<file path="config.mk">
export PLATFORM = asap7
export DESIGN_NAME = period_meter
export DESIGN_NICKNAME = d
export VERILOG_FILES = /design/src/rtl/period_meter.sv
export SDC_FILE = /design/constraint.sdc
export NUM_CORES = 1
export LEC_CHECK = 0
export BUFFER_PORTS_ARGS = -buffer_cell BUFx4_ASAP7_75t_R
export CORE_MARGIN = 2
export CORE_UTILIZATION = 40
export CORNER = WC
export CTS_BUF_LIST = BUFx4_ASAP7_75t_R BUFx8_ASAP7_75t_R
export DETAILED_ROUTE_END_ITERATION = 8
export HOLD_SLACK_MARGIN = 10.0
export RECOVER_POWER = 100
export SKIP_LAST_GASP = 1
export SYNTH_ARGS = -nofsm -noshare
export SYNTH_HDL_FRONTEND = slang
export SYNTH_SLANG_ARGS = --single-unit
export TNS_END_PERCENT = 10
</file>
<file path="constraint.sdc">
# times in ps, capacitances in fF
create_clock -name CLK_in -period 635 [get_ports CLK_in]
set_input_delay 127 -clock CLK_in [delete_from_list [all_inputs] [get_ports CLK_in]]
set_output_delay 127 -clock CLK_in [all_outputs]
set_load 2 [all_outputs]
</file>
<file path="src/rtl/period_meter.sv">
// Measures the period and high time of a slow, possibly asynchronous signal in
// system-clock cycles. Supports one-shot and continuous measurement.
module period_meter #(
  parameter int W           = 16,
  parameter int SYNC_STAGES = 2
) (
  input  logic         CLK_in,
  input  logic         RST,
  input  logic         SIG_in,
  input  logic         START,
  input  logic         CONT,
  output logic [W-1:0] PERIOD,
  output logic [W-1:0] HIGH_TIME,
  output logic         VALID,
  output logic         BUSY,
  output logic         OVF
);

  typedef enum logic [1:0] {IDLE, ARM, MEAS} state_t;

  localparam logic [W-1:0] ONE   = {{(W-1){1'b0}}, 1'b1};
  localparam logic [W-1:0] MAX   = {W{1'b1}};
  localparam logic [W-1:0] LIMIT = {{(W-1){1'b1}}, 1'b0};

  state_t                 state_q, state_d;
  logic [W-1:0]           cnt_q, cnt_d;
  logic [W-1:0]           shadow_q, shadow_d;
  logic                   hseen_q, hseen_d;
  logic [W-1:0]           period_q, period_d;
  logic [W-1:0]           high_q, high_d;
  logic                   ovf_q, ovf_d;
  logic                   valid_q, valid_d;
  logic                   busy_q, busy_d;
  logic [SYNC_STAGES-1:0] sync_q, sync_d;
  logic                   d_q, d_d;
  logic [SYNC_STAGES:0]   warm_q, warm_d;

  logic s_last;
  logic rise;
  logic fall;
  logic warm;
  logic [W-1:0] cnt_inc;

  assign s_last  = sync_q[SYNC_STAGES-1];
  assign rise    = s_last & ~d_q;
  assign fall    = ~s_last & d_q;
  // START stays blocked until the synchronizer and edge flop hold real samples.
  assign warm    = warm_q[SYNC_STAGES];
  assign cnt_inc = cnt_q + ONE;

  always_comb begin
    state_d  = state_q;
    cnt_d    = cnt_q;
    shadow_d = shadow_q;
    hseen_d  = hseen_q;
    period_d = period_q;
    high_d   = high_q;
    ovf_d    = ovf_q;
    valid_d  = 1'b0;
    sync_d   = {sync_q[SYNC_STAGES-2:0], SIG_in};
    d_d      = s_last;
    warm_d   = {warm_q[SYNC_STAGES-1:0], 1'b1};

    case (state_q)
      IDLE: begin
        cnt_d = '0;
        if (START && warm) state_d = ARM;
      end
      ARM: begin
        if (rise) begin
          cnt_d   = '0;
          hseen_d = 1'b0;
          state_d = MEAS;
        end else if (cnt_q == LIMIT) begin
          period_d = '0;
          high_d   = '0;
          ovf_d    = 1'b1;
          valid_d  = 1'b1;
          state_d  = IDLE;
        end else begin
          cnt_d = cnt_inc;
        end
      end
      MEAS: begin
        cnt_d = cnt_inc;
        if (fall) begin
          shadow_d = cnt_inc;
          hseen_d  = 1'b1;
        end
        if (rise) begin
          period_d = cnt_inc;
          high_d   = shadow_q;
          ovf_d    = 1'b0;
          valid_d  = 1'b1;
          // The closing edge doubles as the opening edge of the next period.
          if (CONT) begin
            cnt_d   = '0;
            hseen_d = 1'b0;
          end else begin
            state_d = IDLE;
          end
        end else if (cnt_q == LIMIT) begin
          period_d = MAX;
          if (fall)         high_d = cnt_inc;
          else if (hseen_q) high_d = shadow_q;
          else              high_d = MAX;
          ovf_d    = 1'b1;
          valid_d  = 1'b1;
          state_d  = IDLE;
        end
      end
      default: state_d = IDLE;
    endcase

    busy_d = (state_d != IDLE);
  end

  always_ff @(posedge CLK_in or posedge RST) begin
    if (RST) begin
      state_q  <= IDLE;
      cnt_q    <= '0;
      shadow_q <= '0;
      hseen_q  <= 1'b0;
      period_q <= '0;
      high_q   <= '0;
      ovf_q    <= 1'b0;
      valid_q  <= 1'b0;
      busy_q   <= 1'b0;
      sync_q   <= '0;
      d_q      <= 1'b0;
      warm_q   <= '0;
    end else begin
      state_q  <= state_d;
      cnt_q    <= cnt_d;
      shadow_q <= shadow_d;
      hseen_q  <= hseen_d;
      period_q <= period_d;
      high_q   <= high_d;
      ovf_q    <= ovf_d;
      valid_q  <= valid_d;
      busy_q   <= busy_d;
      sync_q   <= sync_d;
      d_q      <= d_d;
      warm_q   <= warm_d;
    end
  end

  assign PERIOD    = period_q;
  assign HIGH_TIME = high_q;
  assign VALID     = valid_q;
  assign BUSY      = busy_q;
  assign OVF       = ovf_q;

endmodule

</file>
==> flow_summary.json, run 1 <==
{
  "outcome": "finished, violations left",
  "violations": "slew limit",
  "reg2regPathDepth": 5,
  "ios": 40,
  "ctsResizeCount": 0,
  "min_path_type": "input port to register",
  "clock.fmax_mhz": 1780,
  "start_util_pct": 41.5,
  "finalWirelength_um": 1130,
  "grt_pass1_wl_um": 1850,
  "r2r-end": "VALID",
  "layout_min_cycle_time_ps": 562,
  "synthTopCellsByArea": "DFFASRHQNx1 (50%), AO22x2 (4.8%), INVx1 (4.6%)",
  "dieHeight_um": 16.0,
  "postSynthAreaPerCell_sq_um": 0.156,
  "crit_start": "cnt_q[2]",
  "r2r_start": "cnt_q[2]",
  "insertedDiodeCount": 0,
  "placedCellCount": 553,
  "syn_inst": 369,
  "core_sq_um": 139,
  "rsz0062_at_grt": "false",
  "stdcell_area_sq_um": 66.7,
  "yosysSeqAreaShare_pct": 50.1,
  "grt_max_degree": 50,
  "worstMarginPinSlew_ps": 626,
  "crit_fanout": 23,
  "p_leak_nw": 672,
  "drc": 0,
  "worst-setup-path-type": "register to register",
  "via_count": 3759,
  "die-area_sq_um": 256,
  "clock-sinks": 76,
  "cts_buffer_depth": 2,
  "ir_drop_mv": 1.69,
  "cp-endpoint": "VALID",
  "cts_post_setup_buffers_inserted": 0,
  "syn_area_sq_um": 57.5,
  "grt_pass1_vias": 3498,
  "viasPerCell": 6.61,
  "fin_setup_tns_ps": 0,
  "clk_latency_ps": 93,
  "dr.pass1.iters": 4,
  "area_growth_pct": 16.0,
  "nFillCells": 758,
  "final_util_pct": 48.2,
  "whs_ps": 42.2,
  "yosys.area.top_type_share_pct": 50.1,
  "drv_cap": 0,
  "cts_tree": "built",
  "postPlaceCellArea_sq_um": 65.4,
  "yosys_warnings": 1,
  "track_usage_pct": 5.57,
  "place.detailed.hpwl_um": 853,
  "cts_root_buffer": "BUFx4",
  "drt_iter0_markers": 89,
  "wire_per_inst_um": 1.99,
  "hold_buffers": 0,
  "slew_headroom_pct": -95.5,
  "nNetsFinal": 483,
  "row_count": 43,
  "die_w_um": 16.0,
  "drive_gt1_share_pct": 26.1,
  "critPathRequiredTime_ps": 683,
  "crit_path_end_kind": "register",
  "cts_buffers": 9,
  "synth-seq-cells": 76,
  "finalHoldViolations": 0,
  "path_clk_slew_ps": 36,
  "finalMaxSlewViolations": 50,
  "finalWeightedCongestion": 0.578,
  "final_cells": 569,
  "worstPathArrival_ps": 609,
  "power_density_mw_per_mm2": 5610,
  "r2r_setup_slack_ps": 73,
  "finalClockSkew_ps": 6.30,
  "io_buffers": 39,
  "finalSetupViolCount": 0,
  "fin_crit_sh_pct": 88.4,
  "yosysTopAreaCell": "DFFASRHQNx1",
  "gr-total-overflow": 0,
  "start_kind": "register",
  "synth_cell_types": 37,
  "ant_nets": 0,
  "cts-htree-levels": 3
}
==> Yosys cell counts, drive strengths merged <==
library cell,n
OA22,1
AND2,10
OAI22,11
OA21,10
OR4,14
NOR2,17
OA211,2
AO32,5
NAND2,13
XOR2,8
MAJ,1
AO221,3
TIEHI,1
OR2,14
AO22,20
OAI21,16
AO31,1
AND4,3
BUF,23
OR5,6
AND3,3
INV,61
OR3,12
AOI211,4
OA31,1
AOI21,4
DFFASRHQN,76
AOI22,2
XNOR2,4
AO21,21
NOR3,2
==> worst max-delay path, stage by stage, from the launching register on <==
cell and delay, ps:
DFFASRHQNx1 124, OR4x1 102, OR5x1 86, OA21x2 69
OR2x6 66, INVx2 62
==> cell families after synthesis <==
group	Yosys count	share of synthesized area, %
fa+ha+maj	1	0.228
xor+xnor	12	3.35
other cells	1	0.0760
compound gates	101	21.8
simple gates	94	15.4
buf+inv	84	9.02
flops	76	50.1
==> placed cells by master (no fill, tap or decap), drive strengths merged <==
| master | count |
|---|---|
| AO22 | 20 |
| NOR3 | 2 |
| XNOR2 | 4 |
| AO221 | 3 |
| OR2 | 14 |
| OR4 | 14 |
| OA22 | 1 |
| AOI21 | 4 |
| OA31 | 1 |
| AND2 | 10 |
| AND3 | 3 |
| AOI211 | 4 |
| AND4 | 3 |
| AO31 | 1 |
| MAJ | 1 |
| OAI22 | 11 |
| XOR2 | 8 |
| OA21 | 10 |
| AO32 | 5 |
| OR3 | 12 |
| OR5 | 6 |
| DFFASRHQN | 76 |
| AO21 | 21 |
| OAI21 | 16 |
| TIEHI | 77 |
| INV | 65 |
| NOR2 | 17 |
| AOI22 | 2 |
| OA211 | 2 |
| BUF | 57 |
| NAND2 | 13 |
==> where the power goes <==
part	switching, W	internal (W)
combinational	0.0000795	0.0000773
sequential	0.0000188	0.000130
clock	0.0000381	0.0000304
==> worst min path at each step <==
stage,start,endpoint,cells past startpoint
3_5_place_dp,warm_q[1],warm_q[2],1
5_1_grt,SIG_in,sync_q[0],1
3_3_place_gp,warm_q[0],warm_q[1],1
4_1_cts,SIG_in,sync_q[0],1
6_report,SIG_in,sync_q[0],1
2_1_floorplan,sync_q[0],sync_q[1],1
==> layout make-up <==
class	instances	area (sq um)	area share (%)
flip-flops and latches	76	28.8	43.2
multi-input cells	208	23.4	35.0
repair buffers	45	4.42	6.62
tie cells	77	3.37	5.05
inverters	61	2.68	4.02
well taps	86	2.51	3.76
clock buffers	12	1.30	1.94
clock inverters	4	0.292	0.437
==> state kept, by name, indices dropped and copies added (netlist names), 2 cells and up <==
name and count:
HIGH_TIME 16, PERIOD 16, cnt_q 16, shadow_q 16
state_q 2, sync_q 2, warm_q 3
==> metal layers <==
layer	up-vias	routed length [um]	global-route usage (%)	share of wire [%]
M6	0	0	0	0
M5	0	30	1.91	2.6
M3	207	534	10.4	47
M2	2123	473	13.4	42
M4	34	95	1.52	8.4
M7	-	0	0	0
M1	1395	-	-	-
==> through the flow <==
stage	power [W]	setup slack, ps
floorplan	0.000264	122
global placement	0.000313	109
detailed placement	0.000314	103
CTS	0.000381	96.6
global route	0.000392	60.2
finish	0.000374	73.4
Note: power is estimated with default switching activity, not from simulation.
==> run 2: changes to the inputs <==
==> constraint.sdc (replaced) <==
# times in ps, capacitances in fF
create_clock -name CLK_in -period 635 [get_ports CLK_in]
set_input_delay 63.5 -clock CLK_in [delete_from_list [all_inputs] [get_ports CLK_in]]
set_output_delay 63.5 -clock CLK_in [all_outputs]
set_load 2 [all_outputs]
==> run 2 against run 1 <==
The flow still finishes with violations (slew limit). First-iteration DRC count grew 15%. Sequential power is essentially flat. Via count grew 2.0%. Clock skew grew 0.32 ps. Largest cell class unchanged.
==> flow_summary.json, run 2 (synthesis gave the netlist of run 1 again) <==
{
  "dieHeight_um": 16.0,
  "layout_commonest_cell": "TIEHIx1",
  "fin_ws_ps": 64.7,
  "reg2regPathDepth": 5,
  "die-area_sq_um": 256,
  "power_density_mw_per_mm2": 5630,
  "nFillCells": 756,
  "cts_root_buffer": "BUFx4",
  "start_kind": "register",
  "finalMaxSlewViolations": 51,
  "postPlaceCellArea_sq_um": 65.3,
  "r2r-end": "VALID",
  "place.detailed.hpwl_um": 868,
  "drc": 0,
  "viasPerCell": 6.72,
  "insertedDiodeCount": 0,
  "drive_gt1_share_pct": 26.6,
  "clock-sinks": 76,
  "critPathRequiredTime_ps": 688,
  "r2r_setup_slack_ps": 65,
  "nNetsFinal": 485,
  "ir_drop_mv": 1.88,
  "cts_buffers": 9,
  "hold_end": "sync_q[0]",
  "min_path_type": "input port to register",
  "die_w_um": 16.0,
  "violations": "slew limit",
  "finalHoldViolations": 0,
  "ios": 40,
  "worst-setup-path-type": "register to register",
  "seq_area_sq_um": 28.8,
  "p_total_w": 0.000377,
  "outcome": "finished, violations left",
  "grt_max_degree": 51,
  "worstPathArrival_ps": 623,
  "io_buffers": 39,
  "fin_crit_sh_pct": 89.8,
  "dr.pass1.iters": 3,
  "crit_path_end_kind": "register",
  "final_util_pct": 48.3,
  "fin_setup_tns_ps": 0,
  "slew_headroom_pct": -101,
  "row_count": 43,
  "track_usage_pct": 5.58,
  "cts_post_setup_buffers_inserted": 0,
  "path_clk_slew_ps": 35,
  "clock.fmax_mhz": 1750,
  "worstMarginPinSlew_ps": 645,
  "start_util_pct": 41.5,
  "r2r_start": "cnt_q[2]",
  "finalWirelength_um": 1150,
  "grt_pass1_wl_um": 1850,
  "finalSetupViolCount": 0,
  "area_growth_pct": 16.3,
  "hp-start": "SIG_in",
  "stdcell_area_sq_um": 66.9,
  "gr-total-overflow": 0,
  "crit_fanout": 23,
  "finalClockSkew_ps": 6.62,
  "dp_worst_setup_slack_ps": 99.6,
  "holdPathStages": 3,
  "rsz0062_at_grt": "false",
  "drt_iter0_markers": 102,
  "p_leak_nw": 676,
  "clk_latency_ps": 93,
  "cts-htree-levels": 3,
  "drv_cap": 0,
  "cts_tree": "built",
  "grt_pass1_vias": 3467,
  "final_cell_mix": "TIEHIx1 (77), DFFASRHQNx1 (76), INVx1 (60), BUFx4 (49), AO21x1 (21)",
  "layout_min_cycle_time_ps": 570,
  "wire_per_inst_um": 2.01,
  "ant_nets": 0,
  "via_count": 3836,
  "cts_buffer_depth": 2,
  "core_sq_um": 139,
  "multi_input_area_sq_um": 23.3,
  "finalWeightedCongestion": 0.577
}
## run 2: stage by stage
step	hold WS (ps)	std cells
after detailed placement	68.2	553
after global placement	67.2	553
after global routing	24.3	571
final	32.4	571
after CTS	28.0	571
after floorplan	44.6	445
## run 2: worst max-delay path by stage
stage / slack (ps) / startpoint / cells past startpoint / end
after floorplan: 122 / cnt_q[2] / 9 / PERIOD[15]
after global placement: 110 / cnt_q[2] / 6 / PERIOD[15]
after detailed placement: 100 / cnt_q[2] / 6 / PERIOD[15]
after CTS: 93 / cnt_q[2] / 6 / PERIOD[15]
after global routing: 43 / cnt_q[2] / 5 / VALID
final: 65 / cnt_q[2] / 5 / VALID
## run 2: final cells by class
| class | count | area share [%] |
|---|---|---|
| sequential | 76 | 43.1 |
| multi-input combinational | 208 | 34.8 |
| timing repair buffer | 47 | 6.82 |
| tie | 77 | 5.03 |
| inverter | 61 | 4.05 |
| tap | 86 | 3.75 |
| clock buffer | 12 | 2.05 |
| clock inverter | 4 | 0.414 |
## run 2: repair_timing
| item | CTS | global route |
|---|---|---|
| hold buffers | 2 | 0 |
| hold endpoints to repair | 1 | 0 |
| gates resized for setup | 0 | 0 |
## run 2: power breakdown
| part | switching, W | internal, W |
|---|---|---|
| Sequential | 0.0000190 | 0.000130 |
| Combinational | 0.0000801 | 0.0000775 |
| Clock | 0.0000376 | 0.0000321 |
## run 2: critical path, stage by stage (launching register included)
cell         delay, ps
DFFASRHQNx1        125
OR4x1              103
OR5x1               86
OA21x2              67
OR2x2               87
INVx4               55
## run 2: routing by layer
metal / up-vias / global-route usage, % / routed length (um)
M1: 1399 / - / -
M2: 2208 / 13.4 / 494
M3: 195 / 10.5 / 551
M4: 34 / 1.48 / 71
M5: 0 / 1.91 / 32
M6: 0 / 0 / 0
M7: - / 0 / 0
==> run 3: changes to the inputs <==
- GPL_TIMING_DRIVEN: default -> 0
==> run 3 against run 2 <==
The flow now finishes without violations. Cell area increased by 2.5%. Count of clock-buffer cells in the layout shrank 1. Final cell count increased by 3.3%. Total power rose by 0.20%. Critical path depth increased by 4. Fmax decreased by 0.32%. Core utilization increased by 1.2 points. Non-clock buffer count up 20. Clock power fell by 5.0%. Die area did not move. Largest cell class unchanged. Highest routed layer unchanged.
==> flow_summary.json, run 3 (synthesis gave the netlist of run 1 again) <==
{
  "dp_worst_setup_slack_ps": 98.7,
  "path_clk_slew_ps": 36,
  "ir_drop_mv": 1.87,
  "p_leak_nw": 715,
  "via_count": 3810,
  "cts_tree": "built",
  "clk_latency_ps": 94,
  "crit_chain": "OR4x1, BUFx2, OR5x1, OA21x2, BUFx6f, NOR2x1, BUFx2, AO32x1, BUFx3",
  "area_growth_pct": 19.3,
  "drive_gt1_share_pct": 28.4,
  "core_sq_um": 139,
  "final_cell_mix": "TIEHIx1 (77), DFFASRHQNx1 (76), INVx1 (60), BUFx4 (49), BUFx2 (24)",
  "row_count": 43,
  "finalWeightedCongestion": 0.550,
  "reg2regPathDepth": 9,
  "worst-setup-path-type": "register to register",
  "cts_buffers": 9,
  "crit_path_end_kind": "register",
  "insertedDiodeCount": 0,
  "drc": 0,
  "clock.fmax_mhz": 1750,
  "wire_per_inst_um": 1.96,
  "cts_buffer_depth": 2,
  "comb_power_share_pct": 43.6,
  "start_util_pct": 41.5,
  "drt_iter0_markers": 82,
  "slew_headroom_pct": 16.2,
  "finalHoldViolations": 0,
  "ios": 40,
  "multi_input_area_sq_um": 23.2,
  "critPathRequiredTime_ps": 701,
  "start_kind": "register",
  "nNetsFinal": 505,
  "grt_pass1_vias": 3481,
  "finalWirelength_um": 1160,
  "outcome": "completed",
  "cp_slowest_stage_delay_ps": 125,
  "place.detailed.hpwl_um": 890,
  "viasPerCell": 6.46,
  "gr-total-overflow": 0,
  "grt_max_degree": 40,
  "p_sw_w": 0.000137,
  "cts_root_buffer": "BUFx4",
  "nFillCells": 775,
  "p_int_w": 0.000240,
  "fin_setup_tns_ps": 0,
  "seq_area_sq_um": 28.8,
  "die_w_um": 16.0,
  "finalSetupViolCount": 0,
  "die-area_sq_um": 256,
  "dieHeight_um": 16.0,
  "worst_path_max_delay_cell": "DFFASRHQNx1",
  "worstPathArrival_ps": 638,
  "finalMaxSlewViolations": 0,
  "cts-htree-levels": 3,
  "min_path_type": "input port to register",
  "crit_fanout": 10,
  "layout_commonest_cell": "TIEHIx1",
  "ant_nets": 0,
  "p_seq_share_pct": 38.9,
  "io_buffers": 39,
  "grt_pass1_wl_um": 1850,
  "drv_cap": 0,
  "fin_crit_sh_pct": 90.1,
  "sw_frac_of_total_pct": 36.2,
  "rsz0062_at_grt": "false",
  "fin_ws_ps": 62.9,
  "worstMarginPinSlew_ps": 268,
  "dr.pass1.iters": 2,
  "cts_post_setup_buffers_inserted": 0,
  "clock-sinks": 76,
  "track_usage_pct": 5.61,
  "holdPathStages": 3,
  "cpMostUsedCell": "BUFx2",
  "p_clk_share_pct": 17.5,
  "finalClockSkew_ps": 6.20,
  "layout_min_cycle_time_ps": 572,
  "power_density_mw_per_mm2": 5500
}
-- run 3: per-stage QoR --
stage / total power [W] / area [sq um] / hold slack (ps) / utilization, % / cells
after global placement: 0.000321 / 67.3 / 67.6 / 48.6 / 570
after floorplan: 0.000264 / 60.8 / 44.6 / - / 445
after CTS: 0.000389 / 69.7 / 27.0 / 50.3 / 590
final: 0.000377 / 68.6 / 30.6 / 49.5 / 590
after global routing: 0.000395 / 68.6 / 24.2 / 49.5 / 590
after detailed placement: 0.000323 / 68.0 / 68.1 / 49.1 / 572
-- run 3: final timing paths --
| check | startpoint | to | slack, ps |
|---|---|---|---|
| max in group asynchronous | RST | cnt_q[11] | 307 |
| worst min-delay path | SIG_in | sync_q[0] | 31 |
| min in group asynchronous | RST | HIGH_TIME[7] | 89 |
| worst min register to register | warm_q[0] | warm_q[1] | 67 |
| worst max-delay path | cnt_q[2] | PERIOD[15] | 63 |
| worst max register to register | cnt_q[2] | PERIOD[15] | 63 |
-- run 3: power by group through the flow --
stage | logic (W) | clock network, W | registers, W
after global placement | 0.000172 | 0 | 0.000149
after CTS | 0.000174 | 0.0000675 | 0.000147
after floorplan | 0.000117 | 0 | 0.000147
after global routing | 0.000175 | 0.0000712 | 0.000148
after detailed placement | 0.000174 | 0 | 0.000149
final | 0.000164 | 0.0000662 | 0.000147
-- run 3: layer usage --
metal | vias to the layer above | global-route usage, % | wire [um]
M7 | - | 0 | 0
M2 | 2180 | 13.1 | 483
M4 | 35 | 1.28 | 69
M5 | 0 | 2.09 | 32
M1 | 1438 | - | -
M3 | 157 | 10.9 | 572
M6 | 0 | 0 | 0
-- run 3: timing repair --
action                                 in CTS  in global routing
hold buffers                                3                  0
endpoints found under the hold margin       5                  0
gates resized for setup                     0                  0
-- run 3: final cells by class --
cell class | count | share of cell area [%]
Timing Repair Buffer | 44 | 6.33
Tie cell | 77 | 4.91
Inverter | 61 | 3.95
Tap cell | 86 | 3.65
Clock inverter | 4 | 0.446
Buffer | 23 | 3.12
Clock buffer | 11 | 1.74
Multi-Input combinational cell | 208 | 33.9
Sequential cell | 76 | 42.0
-- run 3: worst max-delay path, delay by kind of cell, from the launching register on --
| kind | cells | cell delay (ps) |
|---|---|---|
| compound gates | 2 | 88 |
| flops | 1 | 125 |
| buf+inv | 4 | 161 |
| simple gates | 3 | 168 |
